File: config.mk
export PLATFORM = ihp-sg13g2
export DESIGN_NAME = instr_outq_flat
export DESIGN_NICKNAME = d
export VERILOG_FILES = /design/src/rtl/instr_outq_pkg.sv /design/src/rtl/instr_outq_if.sv /design/src/rtl/instr_outq_sync_fifo.sv /design/src/rtl/instr_outq.sv /design/src/flat_wrapper.sv
export SDC_FILE = /design/constraint.sdc
export NUM_CORES = 1
export LEC_CHECK = 0
export ABC_CLOCK_PERIOD_IN_PS = 2500
export BUFFER_PORTS_ARGS = -buffer_cell sg13g2_buf_2
export CORE_UTILIZATION = 62
export CTS_BUF_LIST = sg13g2_buf_8
export CTS_CLUSTER_SIZE = 8
export DETAILED_ROUTE_END_ITERATION = 10
export PLACE_DENSITY = 0.92
export SLEW_MARGIN = 20
export SYNTH_ARGS = -nofsm -noshare
export SYNTH_HDL_FRONTEND = slang
export SYNTH_SLANG_ARGS = --single-unit
File: constraint.sdc
create_clock -name clk -period 2.5 [get_ports clk]
set_input_delay 0.125 -clock clk [delete_from_list [all_inputs] [get_ports clk]]
set_output_delay 0.125 -clock clk [all_outputs]
set_load 0.02 [all_outputs]
File: src/rtl/instr_outq_pkg.sv
// Shared constants and the queued-write record for the out-register-indirect write queue.
package instr_outq_pkg;

    localparam int DEF_ADDR_W = 8;
    localparam int DEF_DATA_W = 8;
    localparam int DEF_DEPTH  = 4;

    // One queued write, carried at full 16-bit width before trimming to bus widths
    typedef struct packed {
        logic [15:0] addr;
        logic [15:0] data;
    } outq_entry_t;

    // Address is base plus immediate, wrapping modulo 2^16 with no carry kept
    function automatic outq_entry_t make_entry(
        input logic [15:0] offset,
        input logic [15:0] base,
        input logic [15:0] wdata
    );
        outq_entry_t e;
        e.addr = offset + base;
        e.data = wdata;
        return e;
    endfunction

endpackage

File: src/rtl/instr_outq_if.sv
// Output write bus: head-of-queue address/data with a valid/ready handshake.
interface instr_outq_if #(
    parameter int ADDR_W = 8,
    parameter int DATA_W = 8
);
    logic [ADDR_W-1:0] outbus_addr;
    logic [DATA_W-1:0] outbus_data;
    logic              outbus_valid;
    logic              outbus_ready;

    modport master (
        output outbus_addr,
        output outbus_data,
        output outbus_valid,
        input  outbus_ready
    );

    modport slave (
        input  outbus_addr,
        input  outbus_data,
        input  outbus_valid,
        output outbus_ready
    );
endinterface

File: src/rtl/instr_outq_sync_fifo.sv
// Synchronous FIFO with occupancy count and single-cycle flush; storage is not reset.
module sync_fifo #(
    parameter int WIDTH = 16,
    parameter int DEPTH = 4,
    localparam int PTR_W = $clog2(DEPTH),
    localparam int LVL_W = PTR_W + 1
) (
    input  logic             clk,
    input  logic             reset,
    input  logic             flush,
    input  logic             push,
    input  logic             pop,
    input  logic [WIDTH-1:0] wdata,
    output logic [WIDTH-1:0] rdata,
    output logic             empty,
    output logic             full,
    output logic [LVL_W-1:0] level
);

    logic [WIDTH-1:0] mem_r [DEPTH];
    logic [PTR_W-1:0] wr_ptr_r;
    logic [PTR_W-1:0] rd_ptr_r;
    logic [LVL_W-1:0] level_r;
    logic             do_push_s;
    logic             do_pop_s;

    assign full      = (level_r == LVL_W'(DEPTH));
    assign empty     = (level_r == {LVL_W{1'b0}});
    assign level     = level_r;
    assign rdata     = mem_r[rd_ptr_r];
    // A full queue refuses pushes even if it pops in the same cycle
    assign do_push_s = push & ~full & ~flush;
    assign do_pop_s  = pop & ~empty & ~flush;

    // Storage write port
    always_ff @(posedge clk) begin
        if (do_push_s) begin
            mem_r[wr_ptr_r] <= wdata;
        end
    end

    // Pointers and occupancy; power-of-two depth lets the pointers wrap naturally
    always_ff @(posedge clk) begin
        if (reset || flush) begin
            wr_ptr_r <= {PTR_W{1'b0}};
            rd_ptr_r <= {PTR_W{1'b0}};
            level_r  <= {LVL_W{1'b0}};
        end else begin
            if (do_push_s) begin
                wr_ptr_r <= wr_ptr_r + PTR_W'(1);
            end
            if (do_pop_s) begin
                rd_ptr_r <= rd_ptr_r + PTR_W'(1);
            end
            case ({do_push_s, do_pop_s})
                2'b10:   level_r <= level_r + LVL_W'(1);
                2'b01:   level_r <= level_r - LVL_W'(1);
                default: level_r <= level_r;
            endcase
        end
    end

endmodule

File: src/rtl/instr_outq.sv
// Out-register-indirect write queue: forms (base+offset, data) writes and
// presents them in order on a valid/ready output bus.
module instr_outq
    import instr_outq_pkg::*;
#(
    parameter int ADDR_W = DEF_ADDR_W,
    parameter int DATA_W = DEF_DATA_W,
    parameter int DEPTH  = DEF_DEPTH,
    localparam int LVL_W = $clog2(DEPTH) + 1,
    localparam int ENT_W = ADDR_W + DATA_W
) (
    input  logic               clk,
    input  logic               reset,
    input  logic               outrir,
    input  logic [15:0]        operand,
    input  logic [15:0]        regbus1,
    input  logic [15:0]        regbus2,
    input  logic               flush,
    output logic               stall,
    output logic [LVL_W-1:0]   level,
    output logic               ovf,
    instr_outq_if.master       outbus
);

    outq_entry_t       entry_s;
    logic [ENT_W-1:0]  wdata_s;
    logic [ENT_W-1:0]  rdata_s;
    logic              full_s;
    logic              empty_s;
    logic              pop_s;
    logic              ovf_r;

    assign entry_s = make_entry(operand, regbus2, regbus1);
    assign wdata_s = {entry_s.addr[ADDR_W-1:0], entry_s.data[DATA_W-1:0]};
    assign pop_s   = ~empty_s & outbus.outbus_ready;
    assign stall   = full_s;
    assign ovf     = ovf_r;

    sync_fifo #(
        .WIDTH (ENT_W),
        .DEPTH (DEPTH)
    ) u_fifo (
        .clk   (clk),
        .reset (reset),
        .flush (flush),
        .push  (outrir),
        .pop   (pop_s),
        .wdata (wdata_s),
        .rdata (rdata_s),
        .empty (empty_s),
        .full  (full_s),
        .level (level)
    );

    // Sticky drop flag; a push lost to flush is intentional, not an overflow
    always_ff @(posedge clk) begin
        if (reset) begin
            ovf_r <= 1'b0;
        end else if (outrir && full_s && !flush) begin
            ovf_r <= 1'b1;
        end else begin
            ovf_r <= ovf_r;
        end
    end

    // Bus outputs are forced to zero whenever no write is presented
    always_comb begin
        outbus.outbus_valid = 1'b0;
        outbus.outbus_addr  = {ADDR_W{1'b0}};
        outbus.outbus_data  = {DATA_W{1'b0}};
        if (!empty_s) begin
            outbus.outbus_valid = 1'b1;
            outbus.outbus_addr  = rdata_s[ENT_W-1:DATA_W];
            outbus.outbus_data  = rdata_s[DATA_W-1:0];
        end else begin
            outbus.outbus_valid = 1'b0;
        end
    end

endmodule

File: src/flat_wrapper.sv
// flat-port wrapper written by rule: the top's interface ports become plain ports
module instr_outq_flat import instr_outq_pkg::*;
#(
    parameter int ADDR_W = DEF_ADDR_W,
    parameter int DATA_W = DEF_DATA_W,
    parameter int DEPTH  = DEF_DEPTH,
    localparam int LVL_W = $clog2(DEPTH) + 1,
    localparam int ENT_W = ADDR_W + DATA_W
)
  (clk, reset, outrir, operand, regbus1, regbus2, flush, stall, level, ovf, outbus_outbus_addr, outbus_outbus_data, outbus_outbus_valid, outbus_outbus_ready);
  instr_outq_if #(.ADDR_W(ADDR_W), .DATA_W(DATA_W)) outbus_i ();
  input  logic clk;
  input  logic reset;
  input  logic outrir;
  input  logic [15:0] operand;
  input  logic [15:0] regbus1;
  input  logic [15:0] regbus2;
  input  logic flush;
  output logic stall;
  output logic [LVL_W-1:0] level;
  output logic ovf;
  output wire logic [$bits(outbus_i.outbus_addr)-1:0] outbus_outbus_addr;
  output wire logic [$bits(outbus_i.outbus_data)-1:0] outbus_outbus_data;
  output wire logic [$bits(outbus_i.outbus_valid)-1:0] outbus_outbus_valid;
  input wire logic [$bits(outbus_i.outbus_ready)-1:0] outbus_outbus_ready;
  assign outbus_outbus_addr = outbus_i.outbus_addr;
  assign outbus_outbus_data = outbus_i.outbus_data;
  assign outbus_outbus_valid = outbus_i.outbus_valid;
  assign outbus_i.outbus_ready = outbus_outbus_ready;
  instr_outq #(.ADDR_W(ADDR_W), .DATA_W(DATA_W), .DEPTH(DEPTH)) u_core (.clk(clk), .reset(reset), .outrir(outrir), .operand(operand), .regbus1(regbus1), .regbus2(regbus2), .flush(flush), .stall(stall), .level(level), .ovf(ovf), .outbus(outbus_i));
endmodule
* After elaboration in Yosys (flattened, before gate mapping) *
Memory sizes are Yosys's and may differ from the RTL's. A register that Yosys moved wholly into a read port is not among the register bits.
Index checks and enable logic that the tools add are counted.

word-level totals
  register bits after elaboration = 8
  RAM bits = 64
  output and inout bits = 22
  word-level logic and storage cells = 35
  memories kept = 1
  bits of input ports = 53
  bits in latches = 0
  ROM bits = 0

memories
  name                 depth  width  rd ports  clocked after memory_dff  wr ports  RTL line                    RTL
  u_core.u_fifo.mem_r  4      16     1         1                         1         instr_outq_sync_fifo.sv:20  logic [WIDTH-1:0] mem_r [DEPTH];

operators by class
  reductions and logical operators = 6
  $mul = 0
  bitwise gates (word level) = 8
  $lt $le $gt $ge = 0
  shift operators = 0
  equality and inequality tests = 3
  add/sub/neg operators = 5
  div/mod/pow operators = 0
  multiplexer cells = 8

operators by type and width
  kind                 number
  $mux 8               2
  $add 8x8->8          1
  $pmux 3 s2           1
  $and 1x1->1          5
  $add 2x1->2 const B  2
  $mux 2               2
  $add 3x1->3 const B  1
  $eq 3x3->1 const B   1
  $logic_not 3->1      1
  $mux 1               3
  $not 1->1            3
  $sub 3x1->3 const B  1
  $eq 2x1->1 const B   1
  $eq 2x2->1 const B   1
  $logic_and 1x1->1    2
  $reduce_bool 2->1    1
  $logic_not 1->1      1
  $logic_or 1x1->1     1

* Longest topological paths before layout *
Gate-level depths: netlist (run 1).

  depth after elaboration = 7
  gate-level depth with buffers = 8
  depth with buffers taken out = 6

* By module *
Synthesis (run 1) repeated with hierarchy kept, for this count alone.

unflattened totals
  cell total of the unflattened synthesis = 333
  area total of the unflattened synthesis = 7284.7 um^2

by module, submodules not included
  module      instances  cells each  seq. area each (um^2)  area an instance (um^2)
  sync_fifo   1          217         3576.2                 6069.2
  instr_outq  1          116         49.0                   1215.5

* Worst setup path after synthesis (run 1) *
Ideal clock, no wire load.

  path kind = flip-flop to flip-flop
  start point = register u_core.u_fifo.level_r[0] (netlist: u_core.u_fifo.level[0])
  end point = memory u_core.u_fifo.mem_r[1][5]
  clock period less this slack = 1.241 ns
  path slack = 1.259 ns
  buffers on the path = 2
  required time = 2.377 ns
  data arrival time = 1.118 ns
  stages on the path, launching flop included = 8
  cells stage by stage = dfrbpq_1 > nand2b_1 > o21ai_1 > or2_1 > nand2b_1 > buf_8 > buf_16 > mux2_2

between the ends
  longest elaborated chain between the ends = 6

RTL lines
  what                          RTL line                    RTL
  start: declaration            instr_outq_sync_fifo.sv:23  logic [LVL_W-1:0] level_r;
  start signal: assignment      instr_outq_sync_fifo.sv:47  level_r <= {LVL_W{1'b0}};
  start signal: assignment      instr_outq_sync_fifo.sv:56  2'b10: level_r <= level_r + LVL_W'(1);
  start signal: assignment      instr_outq_sync_fifo.sv:57  2'b01: level_r <= level_r - LVL_W'(1);
  $eq 3x3->1                    instr_outq_sync_fifo.sv:27  assign full = (level_r == LVL_W'(DEPTH));
  $not 1->1                     instr_outq_sync_fifo.sv:32  assign do_push_s = push & ~full & ~flush;
  $and 1x1->1 (2 in series)     instr_outq_sync_fifo.sv:32
  $mux 1                        instr_outq_sync_fifo.sv:37  if (do_push_s) begin
  $mux 1 (implied by the code)  instr_outq_sync_fifo.sv:38  mem_r[wr_ptr_r] <= wdata;
  end: declaration              instr_outq_sync_fifo.sv:20

No other way between the ends.

==> reports/qor.yml, run 1 <==
yosysSeqAreaShare_pct: 52.89
antennaDiodeCount: 0
finalHoldViolations: 0
synth_ff_type: "dfrbpq_1"
grt_use_metal3_pct: 11.62
dieArea_um2: 19640
layout_common_cells: "74 x dfrbpq_1, 74 x tiehi, 50 x buf_2"
rsz0062_at_grt: "no"
htreeDepth: 4
ir_worst_vdd_uv: 5526
hold_class: "input pin to flop"
place_congestion: 0.5239
gr-usage-metal4_pct: 0.04754
setup_viol: 0
cp_max_fo: 7
max_slew_margin_pct: 84.92
dp_hpwl_um: 8684
dr.first_iter.drc_count: 209
yosysWarnings: 1
start_util_pct: 64.19
ioPinCount: 75
fp-row-count: 27
fin_crit_sh_pct: 64.02
place.port_buffers: 50
clk_path_buf_depth: 2
crit_family: "buffers and inverters"
clockRootBuffer: "buf_8"
synthesis.instances: 322
grt_pass1_vias: 2757
wl_per_cell_um: 24.06
clkSinkCount: 74
violations: "max-fanout violations"
syn_to_final_growth_pct: 18.26
drive_above_1_share_pct: 17.06
drc: 0
ys_types: 33
maxCapViolations: 0
status: "complete, but fails checks"
drv_fanout: 1
die_y_um: 140.2
setup-tns-final_ns: 0
gr-max-usage-layer: "Metal2"
antenna_found_initial: 0
fill_cells: 428
grt_pass1_wl_um: 18050
cp_slowest_cell: "buf_1"
syn_area_um2: 6855
p_per_area_nw_per_um2: 356.9
finalCriticalPeriod_ns: 1.600
ys_ff_latch: 74
vias_per_cell: 5.588
via_count: 2621
cp-start-kind: "flop"
cp_data_arrival_time_ns: 1.48
synth_area_per_cell_um2: 21.29
grtUsageTotal_pct: 8.334
postCtsHoldBufs: 0
critPathKind: "flop to output port"
cts_resized: 0
cts_buffers: 17
routed_wl_um: 11290
path_buf_inv: 2
slowest_delay_ns: 0.38
cts_tree: "done"
required_ns: 2.38
grt_max_degree: 17
worst-slew-pin-transition_ns: 0.3781
die_w_um: 140.2
crit_chain: "buf_1 -> mux4_1 -> and2_1 -> buf_2"
nets: 518
cts_post_setup_buffers_inserted: 0
taps: 0
ant_nets: 0
clkTransAtPathRegs_ns: 0.03
grtUsagemetal2_pct: 23.10
p_leak_uw: 0.2180
clock-skew-final_ns: 0.004485
core_area_um2: 10680
max_freq_mhz: 624.8
grt.overflow.total: 0
end_kind: "output port"
slew_violations: 0
whs_ns: 0.1154
dr.pass1.iters: 4
clk_latency_ns: 0.22
## worst paths after layout
path / from / end / slack, ns / cells after the start
setup / recovery: flop / outbus_outbus_addr[3] / 0.90 / 4
hold / removal: regbus1[2] / u_core.u_fifo.mem_r[2][2] / 0.12 / 2
setup reg to reg: u_core.u_fifo.level[0] / u_core.u_fifo.mem_r[0][13] / 0.92 / 8
hold reg to reg: u_core.ovf / u_core.ovf / 0.28 / 2
## per-layer routing
metal | vias up | share of wire [%] | routed length, µm
Metal5 | - | 0 | 0
Metal3 | 69 | 39 | 4356
Metal2 | 1136 | 58 | 6543
Metal1 | 1416 | - | -
Metal4 | 0 | 3.4 | 386
## cells by family after synthesis
kind of cell	synth area share [%]
and+or+nand+nor	11.36
buffers and inverters	5.267
muxes	18.11
xor gates and xnor gates	4.023
AOI/OAI and AO/OA	8.257
DFF	52.89
other	0.1059
## cell usage after synthesis, types with 3 or more instances
master	number	area (µm²)
mux2_1	26	471.7
dfrbpq_1	74	3625
o21ai_1	39	353.8
mux2_2	8	159.7
xor2_1	6	87.09
xnor2_1	13	188.7
buf_1	6	43.55
and2_1	18	163.3
nand2_1	37	268.5
inv_1	9	48.99
nor3_1	3	27.22
nand2b_1	4	36.29
nand3_1	3	27.22
a221oi_1	4	58.06
mux4_1	16	609.6
buf_8	6	141.5
a21o_1	4	50.80
nor2_1	15	108.9
buf_2	4	36.29
a21oi_1	9	81.65
## power by group
group	switching [µW]	internal [µW]	total, µW
Sequential	45.1	1780	1820
Combinational	125	139	265
Clock	307	501	808
Total	477	2420	2890
## area by class of cell
| class | count | area [µm²] | share of cell area [%] |
|---|---|---|---|
| multi-input combinational | 220 | 2861 | 35.30 |
| inverter | 9 | 48.99 | 0.6043 |
| tie | 74 | 537.1 | 6.625 |
| clock buffer | 17 | 401.0 | 4.946 |
| timing repair buffer | 69 | 600.6 | 7.408 |
| clock inverter | 6 | 32.66 | 0.4029 |
| sequential | 74 | 3625 | 44.72 |
## state kept, by name, summed over array words and instances, names as in the netlist, named ones only
| signal | cells |
|---|---|
| u_core.u_fifo.rd_ptr_r | 2 |
| u_core.ovf | 1 |
| u_core.u_fifo.level | 3 |
| u_core.u_fifo.wr_ptr_r | 2 |
| u_core.u_fifo.mem_r | 64 |
## metrics by stage
stage / instances / util (%) / setup slack, ns / cell area [µm²] / total power, µW
after floorplan: 395 / - / 1.259 / 7385 / 2016
after CTS: 468 / 75.76 / 0.8844 / 8090 / 2905
final: 469 / 75.91 / 0.8995 / 8107 / 2893
after detailed placement: 445 / 71.70 / 0.9439 / 7657 / 2096
after global placement: 445 / 71.70 / 1.016 / 7657 / 2075
after global routing: 469 / 75.91 / 0.7487 / 8107 / 2998
Note: power is estimated with default switching activity, not from simulation.
==> inputs of run 2 (changes only) <==
--- a/config.mk
+++ b/config.mk
@@ -5,13 +5,13 @@
 export SDC_FILE = /design/constraint.sdc
 export NUM_CORES = 1
 export LEC_CHECK = 0
-export ABC_CLOCK_PERIOD_IN_PS = 2500
+export ABC_CLOCK_PERIOD_IN_PS = 1340
 export BUFFER_PORTS_ARGS = -buffer_cell sg13g2_buf_2
-export CORE_UTILIZATION = 62
+export CORE_UTILIZATION = 52
 export CTS_BUF_LIST = sg13g2_buf_8
 export CTS_CLUSTER_SIZE = 8
 export DETAILED_ROUTE_END_ITERATION = 10
-export PLACE_DENSITY = 0.92
+export PLACE_DENSITY = 0.82
 export SLEW_MARGIN = 20
 export SYNTH_ARGS = -nofsm -noshare
 export SYNTH_HDL_FRONTEND = slang
==> constraint.sdc (replaced) <==
create_clock -name clk -period 1.34 [get_ports clk]
set_input_delay 0.067 -clock clk [delete_from_list [all_inputs] [get_ports clk]]
set_output_delay 0.067 -clock clk [all_outputs]
set_load 0.02 [all_outputs]
==> reports/qor.yml, run 2 (synthesis results as in run 1) <==
rsz0062_at_grt: "no"
p_leak_uw: 0.3422
grt.overflow.total: 0
clk_latency_ns: 0.23
cp_slowest_cell: "dfrbpq_1"
die_y_um: 149.8
grt_pass1_wl_um: 17580
place.port_buffers: 50
grt_use_metal3_pct: 10.75
grt_max_degree: 17
drv_fanout: 1
fin_crit_sh_pct: 90.41
cts_tree: "done"
end_kind: "flop"
vias_per_cell: 5.553
final_core_util_pct: 63.10
ioPinCount: 75
clock-skew-final_ns: 0.005845
ant_nets: 0
cp_max_fo: 8
core_area_um2: 12950
p_sw_uw: 883.3
critPathKind: "flop to flop"
drive_above_1_share_pct: 18.78
p_per_area_nw_per_um2: 659.7
clockRootBuffer: "buf_8"
path_common_cell: "o21ai_1"
finalHoldViolations: 0
nets: 523
hold_class: "input pin to flop"
cp-start-kind: "flop"
cts_buffers: 17
place_congestion: 0.5146
setup-tns-final_ns: 0
clk_path_buf_depth: 2
dr.first_iter.drc_count: 116
dieArea_um2: 22440
antennaDiodeCount: 0
grtUsageTotal_pct: 7.153
clkTransAtPathRegs_ns: 0.03
dp_hpwl_um: 8343
ir_worst_vdd_uv: 11420
slew_violations: 0
fp-row-count: 30
via_count: 2632
power_frac_seq_pct: 62.9
layout_common_cells: "74 x dfrbpq_1, 74 x tiehi, 58 x buf_2"
largest-register: "u_core.u_fifo.mem_r"
switching_share_pct: 16.38
slowest_delay_ns: 0.22
status: "complete, but fails checks"
drc: 0
clkSinkCount: 74
gr-usage-metal4_pct: 0
htreeDepth: 4
largest_register_ffs: 64
antenna_found_initial: 0
setup_slack_ns: 0.1285
finalCriticalPeriod_ns: 1.211
cts_post_setup_buffers_inserted: 0
p_comb_share_pct: 9.2
max_freq_mhz: 825.4
required_ns: 1.42
setup_viol: 0
internal_power_uw: 4509
start_util_pct: 52.91
dr.pass1.iters: 4
grtUsagemetal2_pct: 18.77
die_w_um: 149.8
whs_ns: 0.05530
routed_wl_um: 10910
pre_cts_slack_ns: 0.1371
taps: 0
crit_chain: "nand2b_1 -> o21ai_1 -> or2_1 -> or2_2 -> buf_1 -> nand2_1 -> o21ai_1"
violations: "max-fanout violations"
clkPwrFrac_pct: 27.9
syn_to_final_growth_pct: 19.24
max_slew_margin_pct: 90.80
wl_per_cell_um: 23.03
maxCapViolations: 0
worst-slew-pin-transition_ns: 0.2308
cp_data_arrival_time_ns: 1.30
grt_pass1_vias: 2818
gr-max-usage-layer: "Metal2"
run 2: cell types whose count changed in the layout (fill, tap and decap cells not counted), sizes merged:
cell,delta
buf,+5
run 2: repair_timing:
item | 4_1_cts | 5_1_grt
endpoints found under the setup margin | 0 | 8
hold buffers | 1 | 0
gates resized for setup | 0 | 1
hold endpoints to repair | 1 | 0
run 2: per-layer routing:
| layer | routed length [µm] | vias up |
|---|---|---|
| Metal4 | 244 | 0 |
| Metal1 | - | 1432 |
| Metal3 | 4548 | 39 |
| Metal2 | 6122 | 1161 |
| Metal5 | 0 | - |
run 2: path summary, 6_finish.rpt:
path	cells after the start	from	slack [ns]	endpoint
max	7	u_core.u_fifo.level[2]	0.13	u_core.u_fifo.mem_r[3][15]
min	2	regbus1[0]	0.06	u_core.u_fifo.mem_r[2][0]
min reg2reg	2	u_core.u_fifo.mem_r[0][14]	0.28	u_core.u_fifo.mem_r[0][14]
max reg2reg	7	u_core.u_fifo.level[2]	0.13	u_core.u_fifo.mem_r[3][15]
run 2: power groups by stage:
stage	Sequential, µW	Combinational (µW)	Clock [µW]
after floorplan	3390	370	0
after global placement	3410	469	0
after detailed placement	3420	489	0
after CTS	3390	494	1540
after global routing	3410	552	1620
final	3390	495	1500
run 2: final cells by class:
class	count	area (µm²)
fill	664	4781
sequential	74	3625
multi-input combinational	220	2861
timing repair buffer	74	667.7
tie	74	537.1
clock buffer	17	401.0
inverter	9	48.99
clock inverter	6	32.66
run 2: worst max-delay path: cells and delay by family, from the launching register on:
family	cells	cell delay [ns]
AO/OA/AOI/OAI	2	0.21
buffers and inverters	1	0.19
flip-flops	1	0.22
AND/OR/NAND/NOR	4	0.46
run 2: through the flow:
step | std cells | total power, µW | instance area, µm²
after floorplan | 395 | 3760 | 7385
after global placement | 450 | 3877 | 7722
after detailed placement | 450 | 3909 | 7722
after CTS | 474 | 5430 | 8172
after global routing | 474 | 5586 | 8174
final | 474 | 5393 | 8174
==> inputs of run 3 (changes only) <==
--- a/config.mk
+++ b/config.mk
@@ -6,13 +6,12 @@
 export NUM_CORES = 1
 export LEC_CHECK = 0
 export ABC_CLOCK_PERIOD_IN_PS = 1340
-export BUFFER_PORTS_ARGS = -buffer_cell sg13g2_buf_2
-export CORE_UTILIZATION = 52
+export CORE_UTILIZATION = 57
 export CTS_BUF_LIST = sg13g2_buf_8
 export CTS_CLUSTER_SIZE = 8
 export DETAILED_ROUTE_END_ITERATION = 10
-export PLACE_DENSITY = 0.82
-export SLEW_MARGIN = 20
+export DONT_BUFFER_PORTS = 1
+export PLACE_DENSITY = 0.81
 export SYNTH_ARGS = -nofsm -noshare
 export SYNTH_HDL_FRONTEND = slang
 export SYNTH_SLANG_ARGS = --single-unit
==> reports/qor.yml, run 3 (synthesis results as in run 1) <==
status: "complete, but fails checks"
violations: "max-fanout violations"
syn_to_final_growth_pct: 15.64
cp_slowest_cell: "mux4_1"
cp-start-kind: "flop"
end_kind: "output port"
antennaDiodeCount: 0
drive_above_1_share_pct: 9.447
ioPinCount: 75
rsz0062_at_grt: "no"
fp-row-count: 28
dieArea_um2: 20930
fill_cells: 531
clock-skew-final_ns: 0.003936
slew_violations: 0
ir_worst_vdd_uv: 5132
cp_data_arrival_time_ns: 1.17
finalCriticalPeriod_ns: 1.235
max_slew_margin_pct: 87.04
path_buf_inv: 1
dpl.cell_count: 401
p_leak_uw: 0.2731
layout_common_cells: "74 x dfrbpq_1, 74 x tiehi, 39 x o21ai_1"
htreeDepth: 4
grtUsageTotal_pct: 7.138
cts_buffers: 17
die_w_um: 144.7
fin_crit_sh_pct: 92.14
multiInputGateArea_um2: 2861
core_area_um2: 11530
routed_wl_um: 10350
r2r_setup_slack_ns: 0.16
max_freq_mhz: 809.9
cp_max_fo: 6
place.port_buffers: 0
grt_max_degree: 17
slowest_delay_ns: 0.32
setup-tns-final_ns: 0
maxCapViolations: 0
ant_nets: 0
largest-register: "u_core.u_fifo.mem_r"
drc: 0
p_per_area_nw_per_um2: 675.6
clk_path_buf_depth: 2
via_count: 2455
vias_per_cell: 5.657
worst-slew-pin-transition_ns: 0.3250
clkSinkCount: 74
required_ns: 1.27
dr.first_iter.drc_count: 96
final_cells: 434
grt.overflow.total: 0
dp_hpwl_um: 7926
crit_family: "multiplexers"
cts_post_setup_buffers_inserted: 0
drv_fanout: 1
nets: 483
clockRootBuffer: "buf_8"
dr.pass1.iters: 4
taps: 0
setup_viol: 0
cts_tree: "done"
largest_register_ffs: 64
die_y_um: 144.7
grt_pass1_vias: 2701
place_congestion: 0.4815
clkTransAtPathRegs_ns: 0.03
start_util_pct: 59.44
grt_pass1_wl_um: 16860
wl_per_cell_um: 23.84
register_area_um2: 3625
antenna_found_initial: 0
hold_class: "input pin to flop"
clk_latency_ns: 0.22
crit_chain: "buf_1 -> mux4_1 -> and2_1"
finalHoldViolations: 0
critPathKind: "flop to output port"
==> run 3: cell types whose count changed in the layout (fill, tap and decap cells not counted), sizes merged <==
| cell | delta |
|---|---|
| dlygate4sd3 | +9 |
| buf | -49 |
==> run 3: worst paths after layout <==
path / startpoint / end / depth (start not counted)
setup reg to reg: u_core.u_fifo.level[0] / u_core.u_fifo.mem_r[1][8] / 7
hold / removal: outbus_outbus_ready / u_core.u_fifo.level[1] / 3
hold reg to reg: u_core.u_fifo.mem_r[3][15] / u_core.u_fifo.mem_r[3][15] / 2
setup / recovery: flop / outbus_outbus_data[7] / 3
==> run 3: layer usage <==
metal / part of all wire [%] / vias to the layer above / global-route usage, % / wire, µm
Metal1: - / 1349 / - / -
Metal2: 59 / 1067 / 19.01 / 6064
Metal3: 40 / 35 / 10.60 / 4142
Metal4: 1.3 / 4 / 0 / 133
Metal5: 0.068 / - / 0 / 7
==> run 3: stage by stage <==
stage               setup WS, ns  instance area [µm²]  total power (µW)  utilization, %  hold WS, ns
finish                    0.1053                 7927              5355           68.74      0.02271
global route            0.004854                 7927              5549           68.74      0.01898
CTS                      0.02595                 7904              5379           68.53     0.004930
detailed placement        0.1506                 7321              3850           63.48       0.1300
global placement          0.1658                 7321              3824           63.48       0.1284
floorplan                0.09887                 7385              3760               -       0.1229
==> run 3: cell type report <==
type	count	share of cell area (%)
Multi-Input combinational cell	220	36.10
Tie cell	74	6.775
Inverter	9	0.6180
Timing Repair Buffer	34	5.310
Clock buffer	17	5.058
Clock inverter	6	0.4120
Sequential cell	74	45.73
==> run 3: worst min-delay path: stages <==
cell and delay (ns):
a22oi_1 0.04, a21oi_1 0.08, nor2_1 0.03
==> run 3: repair_timing <==
action	CTS	global route
endpoints found under the hold margin	33	1
gates resized for setup	1	4
hold buffers	9	1
setup endpoints to repair	7	18
==> run 3: where the power goes <==
| group | switching, µW | total, µW | internal (µW) |
|---|---|---|---|
| combinational | 214 | 463 | 249 |
| clock | 568 | 1500 | 934 |
| sequential | 78.2 | 3390 | 3310 |
